`src/rtl/regfile_writeback_if.sv`:
```
// Result-push channel from the execution units into the write-back queue.
//   in_valid : result offered (master -> slave)
//   in_ready : queue can accept (slave -> master)
//   in_addr  : destination register index
//   in_data  : result word
// master = producing execution unit, slave = regfile_writeback.
`ifndef WIDTH_SEG
`define WIDTH_SEG 5
`endif
`ifndef WIDTH_WORD
`define WIDTH_WORD 32
`endif

interface regfile_writeback_if #(
  parameter int AW = `WIDTH_SEG,
  parameter int DW = `WIDTH_WORD
);
  logic          in_valid;
  logic          in_ready;
  logic [AW-1:0] in_addr;
  logic [DW-1:0] in_data;

  modport master (output in_valid, output in_addr, output in_data, input in_ready);
  modport slave  (input in_valid, input in_addr, input in_data, output in_ready);
endinterface

```
`src/rtl/regfile_writeback.sv`:
```
// Write-side feeder for a dual-write-port register file.
// Results arrive one per cycle on s_in, are queued in order, and drain up to
// two per cycle onto write0/write1. Two scoreboard query ports report whether
// any queued write still targets a given register.
// Ports:
//   clk, rst            : clock, synchronous active-high reset
//   s_in                : push channel (valid/ready, addr, data)
//   i_hold              : suppress all writes this cycle (queue does not drain)
//   o_write0/1          : write enables, ports 0/1
//   o_waddr0/1          : write indices, ports 0/1
//   o_wdata0/1          : write data, ports 0/1
//   i_qaddr0/1          : scoreboard query indices
//   o_qbusy0/1          : a queued write targets the query index
//   o_level             : occupied entries
`ifndef WIDTH_SEG
`define WIDTH_SEG 5
`endif
`ifndef WIDTH_WORD
`define WIDTH_WORD 32
`endif

// One scoreboard query lane: OR of address matches over occupied entries.
module regfile_writeback_sb_lane #(
  parameter int DEPTH = 4,
  parameter int AW    = `WIDTH_SEG
) (
  input  logic                      i_rst,
  input  logic [DEPTH-1:0]          i_occ,
  input  logic [DEPTH-1:0][AW-1:0]  i_addr,
  input  logic [AW-1:0]             i_qaddr,
  output logic                      o_busy
);
  always_comb begin
    o_busy = 1'b0;
    for (int i = 0; i < DEPTH; i++)
      if (i_occ[i] && (i_addr[i] == i_qaddr)) o_busy = 1'b1;
    if (i_rst) o_busy = 1'b0;
  end
endmodule

module regfile_writeback #(
  parameter  int DEPTH = 4,
  parameter  int AW    = `WIDTH_SEG,
  parameter  int DW    = `WIDTH_WORD,
  localparam int PW    = $clog2(DEPTH),
  localparam int CW    = PW + 1
) (
  input  logic                clk,
  input  logic                rst,
  regfile_writeback_if.slave  s_in,
  input  logic                i_hold,
  output logic                o_write0,
  output logic [AW-1:0]       o_waddr0,
  output logic [DW-1:0]       o_wdata0,
  output logic                o_write1,
  output logic [AW-1:0]       o_waddr1,
  output logic [DW-1:0]       o_wdata1,
  input  logic [AW-1:0]       i_qaddr0,
  output logic                o_qbusy0,
  input  logic [AW-1:0]       i_qaddr1,
  output logic                o_qbusy1,
  output logic [CW-1:0]       o_level
);
  localparam int NQ = 2;

  logic [DEPTH-1:0][AW-1:0] r_addr;
  logic [DEPTH-1:0][DW-1:0] r_data;
  logic [PW-1:0]            r_head, r_tail;
  logic [CW-1:0]            r_count;

  logic                     w_push, w_en;
  logic [PW-1:0]            w_head1;
  logic [CW-1:0]            w_pops;
  logic [DEPTH-1:0][PW-1:0] w_rel;
  logic [DEPTH-1:0]         w_occ;
  logic [NQ-1:0][AW-1:0]    w_qaddr;
  logic [NQ-1:0]            w_qbusy;

  // Ready looks only at the registered count: a full queue refuses input
  // even in a cycle where it is draining.
  assign s_in.in_ready = !rst && (r_count != CW'(DEPTH));
  assign w_push        = s_in.in_valid && s_in.in_ready;

  assign w_en    = !i_hold && !rst;
  assign w_head1 = r_head + PW'(1);

  // Port 1 only issues when its target differs from port 0; otherwise the
  // newer entry waits and goes out on port 0 next cycle, keeping order.
  assign o_write0 = w_en && (r_count != '0);
  assign o_write1 = w_en && (r_count >= CW'(2)) && (r_addr[w_head1] != r_addr[r_head]);
  assign o_waddr0 = r_addr[r_head];
  assign o_wdata0 = r_data[r_head];
  assign o_waddr1 = r_addr[w_head1];
  assign o_wdata1 = r_data[w_head1];
  assign w_pops   = CW'(o_write0) + CW'(o_write1);
  assign o_level  = r_count;

  // Entry g is occupied when its distance from head is below count.
  for (genvar g = 0; g < DEPTH; g++) begin : g_occ
    assign w_rel[g] = PW'(g) - r_head;
    assign w_occ[g] = {1'b0, w_rel[g]} < r_count;
  end

  assign w_qaddr = {i_qaddr1, i_qaddr0};
  for (genvar g = 0; g < NQ; g++) begin : g_sb
    regfile_writeback_sb_lane #(.DEPTH(DEPTH), .AW(AW)) u_sb (
      .i_rst   (rst),
      .i_occ   (w_occ),
      .i_addr  (r_addr),
      .i_qaddr (w_qaddr[g]),
      .o_busy  (w_qbusy[g])
    );
  end
  assign o_qbusy0 = w_qbusy[0];
  assign o_qbusy1 = w_qbusy[1];

  always_ff @(posedge clk) begin
    if (rst) begin
      r_head  <= '0;
      r_tail  <= '0;
      r_count <= '0;
    end else begin
      if (w_push) r_tail <= r_tail + PW'(1);
      r_head  <= r_head + PW'(w_pops);
      r_count <= r_count + CW'(w_push) - w_pops;
    end
  end

  // Entry storage needs no reset; occupancy is tracked by head/count.
  always_ff @(posedge clk) begin
    if (w_push) begin
      r_addr[r_tail] <= s_in.in_addr;
      r_data[r_tail] <= s_in.in_data;
    end
  end
endmodule

```
`src/flat_wrapper.sv`:
```
// flat-port wrapper written by rule: the top's interface ports become plain ports
module regfile_writeback_flat 
#(
  parameter  int DEPTH = 4,
  parameter  int AW    = `WIDTH_SEG,
  parameter  int DW    = `WIDTH_WORD,
  localparam int PW    = $clog2(DEPTH),
  localparam int CW    = PW + 1
)
  (clk, rst, i_hold, o_write0, o_waddr0, o_wdata0, o_write1, o_waddr1, o_wdata1, i_qaddr0, o_qbusy0, i_qaddr1, o_qbusy1, o_level, s_in_in_valid, s_in_in_addr, s_in_in_data, s_in_in_ready);
  regfile_writeback_if #(.AW(AW), .DW(DW)) s_in_i ();
  input  logic clk;
  input  logic rst;
  input  logic i_hold;
  output logic o_write0;
  output logic [AW-1:0] o_waddr0;
  output logic [DW-1:0] o_wdata0;
  output logic o_write1;
  output logic [AW-1:0] o_waddr1;
  output logic [DW-1:0] o_wdata1;
  input  logic [AW-1:0] i_qaddr0;
  output logic o_qbusy0;
  input  logic [AW-1:0] i_qaddr1;
  output logic o_qbusy1;
  output logic [CW-1:0] o_level;
  input wire logic [$bits(s_in_i.in_valid)-1:0] s_in_in_valid;
  input wire logic [$bits(s_in_i.in_addr)-1:0] s_in_in_addr;
  input wire logic [$bits(s_in_i.in_data)-1:0] s_in_in_data;
  output wire logic [$bits(s_in_i.in_ready)-1:0] s_in_in_ready;
  assign s_in_i.in_valid = s_in_in_valid;
  assign s_in_i.in_addr = s_in_in_addr;
  assign s_in_i.in_data = s_in_in_data;
  assign s_in_in_ready = s_in_i.in_ready;
  regfile_writeback #(.DEPTH(DEPTH), .AW(AW), .DW(DW)) u_core (.clk(clk), .rst(rst), .s_in(s_in_i), .i_hold(i_hold), .o_write0(o_write0), .o_waddr0(o_waddr0), .o_wdata0(o_wdata0), .o_write1(o_write1), .o_waddr1(o_waddr1), .o_wdata1(o_wdata1), .i_qaddr0(i_qaddr0), .o_qbusy0(o_qbusy0), .i_qaddr1(i_qaddr1), .o_qbusy1(o_qbusy1), .o_level(o_level));
endmodule
```
`config.mk`:
```
export PLATFORM = ihp-sg13g2
export DESIGN_NAME = regfile_writeback_flat
export DESIGN_NICKNAME = d
export VERILOG_FILES = /design/src/rtl/regfile_writeback_if.sv /design/src/rtl/regfile_writeback.sv /design/src/flat_wrapper.sv
export SDC_FILE = /design/constraint.sdc
export NUM_CORES = 1
export LEC_CHECK = 0
export BUFFER_PORTS_ARGS = -buffer_cell sg13g2_buf_2
export CAP_MARGIN = 40
export CORE_MARGIN = 20
export CORE_UTILIZATION = 25
export CTS_CLUSTER_SIZE = 5
export DETAILED_ROUTE_END_ITERATION = 7
export GPL_TIMING_DRIVEN = 0
export PLACE_DENSITY = 0.51
export SYNTH_ARGS = -nofsm -noshare
export SYNTH_HDL_FRONTEND = slang
export SYNTH_SLANG_ARGS = --single-unit
export TNS_END_PERCENT = 1
```
`constraint.sdc`:
```
create_clock -name clk -period 1.82 [get_ports clk]
set_input_delay 0.182 -clock clk [delete_from_list [all_inputs] [get_ports clk]]
set_output_delay 0.182 -clock clk [all_outputs]
set_load 0.01 [all_outputs]
```
==> results.toml, run 1 <==
[outcome]
status = "complete, but fails checks"
violations = "max-fanout violations"

[flow_run]
cap_violations = 0

[placed_design]
io_buffer_count = 129
post-place-ws_ps = -551
dp_hpwl_um = 28800
gp_congestion = 0.504

[hold_path]
holdCritPathClass = "in -> reg"
min_path_cells = 2

[yosys]
synth_common_cells = "dfrbpq_1 (155), mux2_1 (154), mux4_1 (74), xnor2_1 (33), xor2_1 (24)"
yosysMostFrequentCell = "dfrbpq_1"
syn_area_um2 = 16000
yosys.area.top_type = "dfrbpq_1"
syn_inst = 607
synth_top_area_share_pct = 47.4
yosys_warnings = 1
synth-main-ff-cell = "dfrbpq_1"
ys_types = 35
postSynthAreaPerCell_um2 = 26.4
yosysSeqAreaShare_pct = 47.4
synth-seq-cells = 155
synth_area_leaders = "dfrbpq_1 (47%), mux4_1 (18%), mux2_1 (17%)"

[clocking]
cts_tree = "built"
clock_latency_ps = 380
cts_made_buffers = 49
clock_tree.root_cell = "buf_8"
max-clock-path-buffers = 3
path_clk_slew_ps = 30
cts_sinks = 155
htree_num_levels = 5

[timing]
fin_ws_ps = 90.4
setup_viol = 0
final.period_utilization_pct = 95.0
drv_fanout = 1
whs_ps = 28.3
grt_setup_unrepaired = "yes"
slew_headroom_pct = 87.9
clock_skew_ps = 7.26
max_freq_ghz = 0.578
slew_violations = 0
period_minus_slack_ps = 1730
hold_viol_final = 0
worstMarginPinSlew_ps = 302

[critical_path]
r2r_setup_slack_ps = 140
crit_arrival_ps = 1550
required_ps = 1640
cp_max_fo = 8
reg2reg_from = "u_core.o_level[1]"
reg2reg_depth = 11
worstSetupPathType = "reg -> out"
rr_endpoint = "u_core.r_data[29]"
crit_end = "o_qbusy1"
critPathCaptureType = "output pin"
crit_start = "u_core.o_level[0]"
crit_path_start_kind = "flop"

[floorplanning]
design.core.area_um2 = 63100
ios = 133
die_w_um = 293
dieArea_um2 = 86000
tap_cells = 0
rows = 66
initial_core_util_pct = 25.4
die_h_um = 293

[global_routing]
grt_overflow = 0
grt_usage_pct = 5.83
grt_pass1_wl_um = 54800
grt_max_degree = 17
grt_antenna_before_repair = 0
grt_pass1_vias = 6704

[pwr]
p_leak_nw = 2790
vdd_ir_drop_max_uv = 5660
p_per_area_nw_per_um2 = 675

[finish]
antennaDiodeCount = 0
post-route-util_pct = 33.5
syn2layout_area_growth_pct = 31.9
drive_gt1_share_pct = 28.3
nets = 1062

[route]
wl_per_cell_um = 37.1
remaining_drc_errors = 0
vias = 5916
ant_nets = 0
vias_per_cell = 5.83
drt_iter0_markers = 206
drt_first_pass_iters = 4
routed_wl_um = 37600
-- layout by cell type, fill, tap and decap left out --
cell           netlist  final
a221oi_1             1      1
buf_8               15     64
buf_2               13    156
nand3_1             16     16
dfrbpq_2             0      2
or2_1                1      1
or4_1                2      2
mux4_1              74     74
inv_2                1      1
buf_4               23     28
and2_1               3      3
buf_1               11     13
dlygate4sd3_1        0     30
tiehi                1    155
nand3b_1             2      2
mux2_1             154    154
nor3_1               2      2
nand2_2              1      1
dfrbpq_1           155    153
inv_1                3      8
nand4_1              3      3
xnor2_1             33     33
a21oi_2              1      4
o21ai_1              3      3
a21oi_1             16     13
buf_16               3     22
nand2b_1             4      4
nor3_2               1      1
xor2_1              24     24
nor2_1               9      8
nand2_1              5      5
and3_1               1      1
nor2_2               2      3
nor4_1              20     15
a21o_1               1      1
nor4_2               0      5
or3_1                1      1
nor2b_1              2      2
-- area by class of cell --
type	instances	area, µm²
fill	3977	42000
sequential	155	7600
multi-input combinational	382	7460
timing repair buffer	199	2310
clock buffer	49	1500
tie	155	1120
buffer	65	1100
clock inverter	5	27.2
inverter	4	23.6
-- what timing repair did --
item | 4_1_cts | 5_1_grt
gates resized for setup | 71 | 24
pin swaps | 1 | 1
hold endpoints to repair | 75 | 7
setup buffers | 0 | 0
hold buffers | 24 | 6
setup endpoints to repair | 165 | 71
-- routing by layer --
| metal | global-route usage, % | wire [µm] | vias to the layer above |
|---|---|---|---|
| Metal1 | - | - | 3144 |
| Metal5 | 0 | 7 | - |
| Metal2 | 13.6 | 19800 | 2729 |
| Metal4 | 0 | 152 | 2 |
| Metal3 | 10.0 | 17600 | 41 |
-- where the power goes --
| part | internal (mW) | switching [mW] | total [mW] |
|---|---|---|---|
| logic | 2.83 | 1.95 | 4.78 |
| registers | 5.41 | 0.268 | 5.68 |
| clock network | 2.61 | 1.21 | 3.83 |
-- cell families (layout without fill, tap and decap cells) --
group	count (synthesis)	count (layout)	synth area share, %
mux	228	228	35.0
flops	155	155	47.4
simple gates	75	75	4.58
buf+inv	69	322	6.52
xor+xnor	57	57	5.16
compound gates	22	22	1.34
other cells	1	155	0.0453
-- worst min path at each step --
stage	start	endpoint	slack, ps
global placement	u_core.r_data[11]	u_core.r_data[11]	320
global route	s_in_in_data[3]	u_core.r_data[99]	0.1
CTS	s_in_in_data[7]	u_core.r_data[71]	0.2
finish	s_in_in_data[0]	u_core.r_data[0]	30
floorplan	u_core.r_data[54]	u_core.r_data[54]	310
detailed placement	u_core.r_data[36]	u_core.r_data[36]	320
-- worst max-delay path: stages, from the launching register on --
cell and delay, ps:
dfrbpq_2 210, buf_2 90, buf_2 130, nand3_1 120
a21oi_1 100, nor2_1 70, nor4_1 210, nor4_2 90
nor2_1 70, buf_2 100
-- state kept, by name, indices dropped and copies added (netlist names) --
signal	count
u_core.o_level	3
u_core.r_addr	20
u_core.r_data	128
u_core.r_head	2
u_core.r_tail	2
-- metrics by stage --
step	cells	instance area, µm²	setup TNS, ps	total power, mW
floorplan	761	17200	0	8.59
global placement	890	18300	0	10.1
detailed placement	930	18600	-33530	10.2
CTS	1008	20900	-3.47	14.4
global route	1014	21200	-166	14.9
finish	1014	21200	0	14.3
(Power assumes the default switching activity.)
==> run 2: changes to the inputs <==
--- a/config.mk
+++ b/config.mk
@@ -7,7 +7,7 @@
 export LEC_CHECK = 0
 export BUFFER_PORTS_ARGS = -buffer_cell sg13g2_buf_2
 export CAP_MARGIN = 40
-export CORE_MARGIN = 20
+export CORE_MARGIN = 30
 export CORE_UTILIZATION = 25
 export CTS_CLUSTER_SIZE = 5
 export DETAILED_ROUTE_END_ITERATION = 7
==> constraint.sdc (replaced) <==
create_clock -name clk -period 1.7 [get_ports clk]
set_input_delay 0.17 -clock clk [delete_from_list [all_inputs] [get_ports clk]]
set_output_delay 0.17 -clock clk [all_outputs]
set_load 0.01 [all_outputs]
==> run 2 against run 1 <==
Compared with the run above:
- the flow still finishes with violations (max-fanout violations)
- highest routed layer is now Metal4
- final cell count rose by 1.4%
- critical endpoint unchanged
- via count rose by 2.2%
- power rose by 10%
==> results.toml, run 2 (synthesis results as in run 1) <==
[critical_path]
critPathSlowestCell = "dfrbpq_1"
r2r_setup_slack_ps = 120
rr_endpoint = "u_core.r_data[30]"
crit_arrival_ps = 1530
path_cells = "buf_8, buf_16, buf_16, o21ai_1, nand2_1, a21oi_2, nor4_2, nor4_2, nor2_1, buf_2"
reg2reg_from = "u_core.o_level[1]"
critPathCaptureType = "output pin"
required_ps = 1530
crit_path_start_kind = "flop"
cp_max_fo = 8
crit_start = "u_core.r_head[0]"
max_stage_delay_ps = 180
worstSetupPathType = "reg -> out"
reg2reg_depth = 11

[global_routing]
grt_overflow = 0
grt_pass1_wl_um = 57700
grt_usage_pct = 5.42
grt_pass1_vias = 6808
grt_antenna_before_repair = 0
grt_max_degree = 17

[finish]
antennaDiodeCount = 0
largest_register = "u_core.r_data"
fin_area_um2 = 21800
syn2layout_area_growth_pct = 36.1
nets = 1076
mostFrequentLayoutCells = "tiehi (155), mux2_1 (154), dfrbpq_1 (154)"
drive_gt1_share_pct = 28.5
final_common_cell = "tiehi"
largest_reg_flops = 128

[timing]
slew_violations = 0
clock_skew_ps = 5.73
drv_fanout = 1
period_minus_slack_ps = 1700
slew_headroom_pct = 87.6
final.period_utilization_pct = 99.8
worstMarginPinSlew_ps = 312
hold_viol_final = 0
grt_setup_unrepaired = "yes"
max_freq_ghz = 0.589
setup_viol = 0
tns_ps = 0

[clocking]
clock_tree.root_cell = "buf_8"
cts_tree = "built"
path_clk_slew_ps = 30
max-clock-path-buffers = 3
clock_latency_ps = 380
cts_made_buffers = 49
htree_num_levels = 5
cts_sinks = 155

[route]
vias_per_cell = 5.88
drt_first_pass_iters = 4
vias = 6048
remaining_drc_errors = 0
ant_nets = 0
wl_per_cell_um = 39.0
routed_wl_um = 40100
drt_iter0_markers = 283

[outcome]
violations = "max-fanout violations"
status = "complete, but fails checks"

[hold_path]
holdCritPathClass = "in -> reg"
min_path_cells = 4
worst_hold_path.endpoint = "u_core.o_level[1]"
hp-start = "s_in_in_valid"

[pwr]
vdd_ir_drop_max_uv = 9310
p_per_area_nw_per_um2 = 721
p_leak_nw = 2760

[placed_design]
gp_congestion = 0.523
place_area_um2 = 18600
io_buffer_count = 129
dp_hpwl_um = 30800

[floorplanning]
rows = 66
dieArea_um2 = 98100
ios = 133
tap_cells = 0
die_w_um = 313
design.core.area_um2 = 63100
initial_core_util_pct = 25.4
die_h_um = 313

[flow_run]
cap_violations = 0
run 2: cell types whose count changed in the layout (fill, tap and decap cells not counted), sizes merged:
cell,previous run,this run
dlygate4sd3,30,39
buf,283,288
run 2: per-stage QoR:
| step | power [mW] | utilization (%) | hold WS [ps] | cells | setup WS, ps |
|---|---|---|---|---|---|
| after floorplan | 9.20 | - | 299 | 761 | 499 |
| after global placement | 10.9 | 29.0 | 319 | 890 | 74.5 |
| after detailed placement | 11.0 | 29.5 | 323 | 930 | -727 |
| after CTS | 15.8 | 34.0 | 4.05 | 1022 | -86.8 |
| after global routing | 16.4 | 34.6 | 114 | 1028 | -163 |
| final | 15.7 | 34.6 | 135 | 1028 | 3.51 |
run 2: per-layer routing:
metal,wire length (µm),up-vias,GRT usage [%]
Metal5,0,-,0
Metal4,118,0,0
Metal2,21900,2840,13.1
Metal3,18100,32,8.96
Metal1,-,3176,-
run 2: repair_timing:
action,CTS,global route
endpoints found under the setup margin,168,110
setup buffers,0,6
pin swaps,5,11
gates resized for setup,102,40
hold buffers,38,1
endpoints found under the hold margin,148,1
run 2: final cells by class:
| class | count | area, µm² |
|---|---|---|
| clock buffer | 49 | 1500 |
| tie | 155 | 1120 |
| inverter | 4 | 23.6 |
| clock inverter | 5 | 27.2 |
| buffer | 64 | 1270 |
| multi-input combinational | 382 | 7540 |
| timing repair buffer | 214 | 2740 |
| sequential | 155 | 7600 |
| fill | 3958 | 41300 |
run 2: report_power, final:
part	switching, mW	internal [mW]
Sequential	0.283	5.79
Combinational	2.23	3.32
Clock	1.31	2.80
Total	3.82	11.9
run 2: critical path, delay by kind of cell (launching register included):
family	cells	cell delay, ps
buffers and inverters	4	340
AO/OA/AOI/OAI	2	250
AND/OR/NAND/NOR	4	370
flip-flops	1	180
run 2: how the worst max path moves through the flow:
| stage | end | slack, ps |
|---|---|---|
| global placement | o_waddr1[2] | 70 |
| floorplan | u_core.r_data[44] | 500 |
| finish | o_qbusy1 | 4 |
| global route | o_qbusy1 | -160 |
| CTS | o_write1 | -90 |
| detailed placement | o_waddr0[0] | -730 |
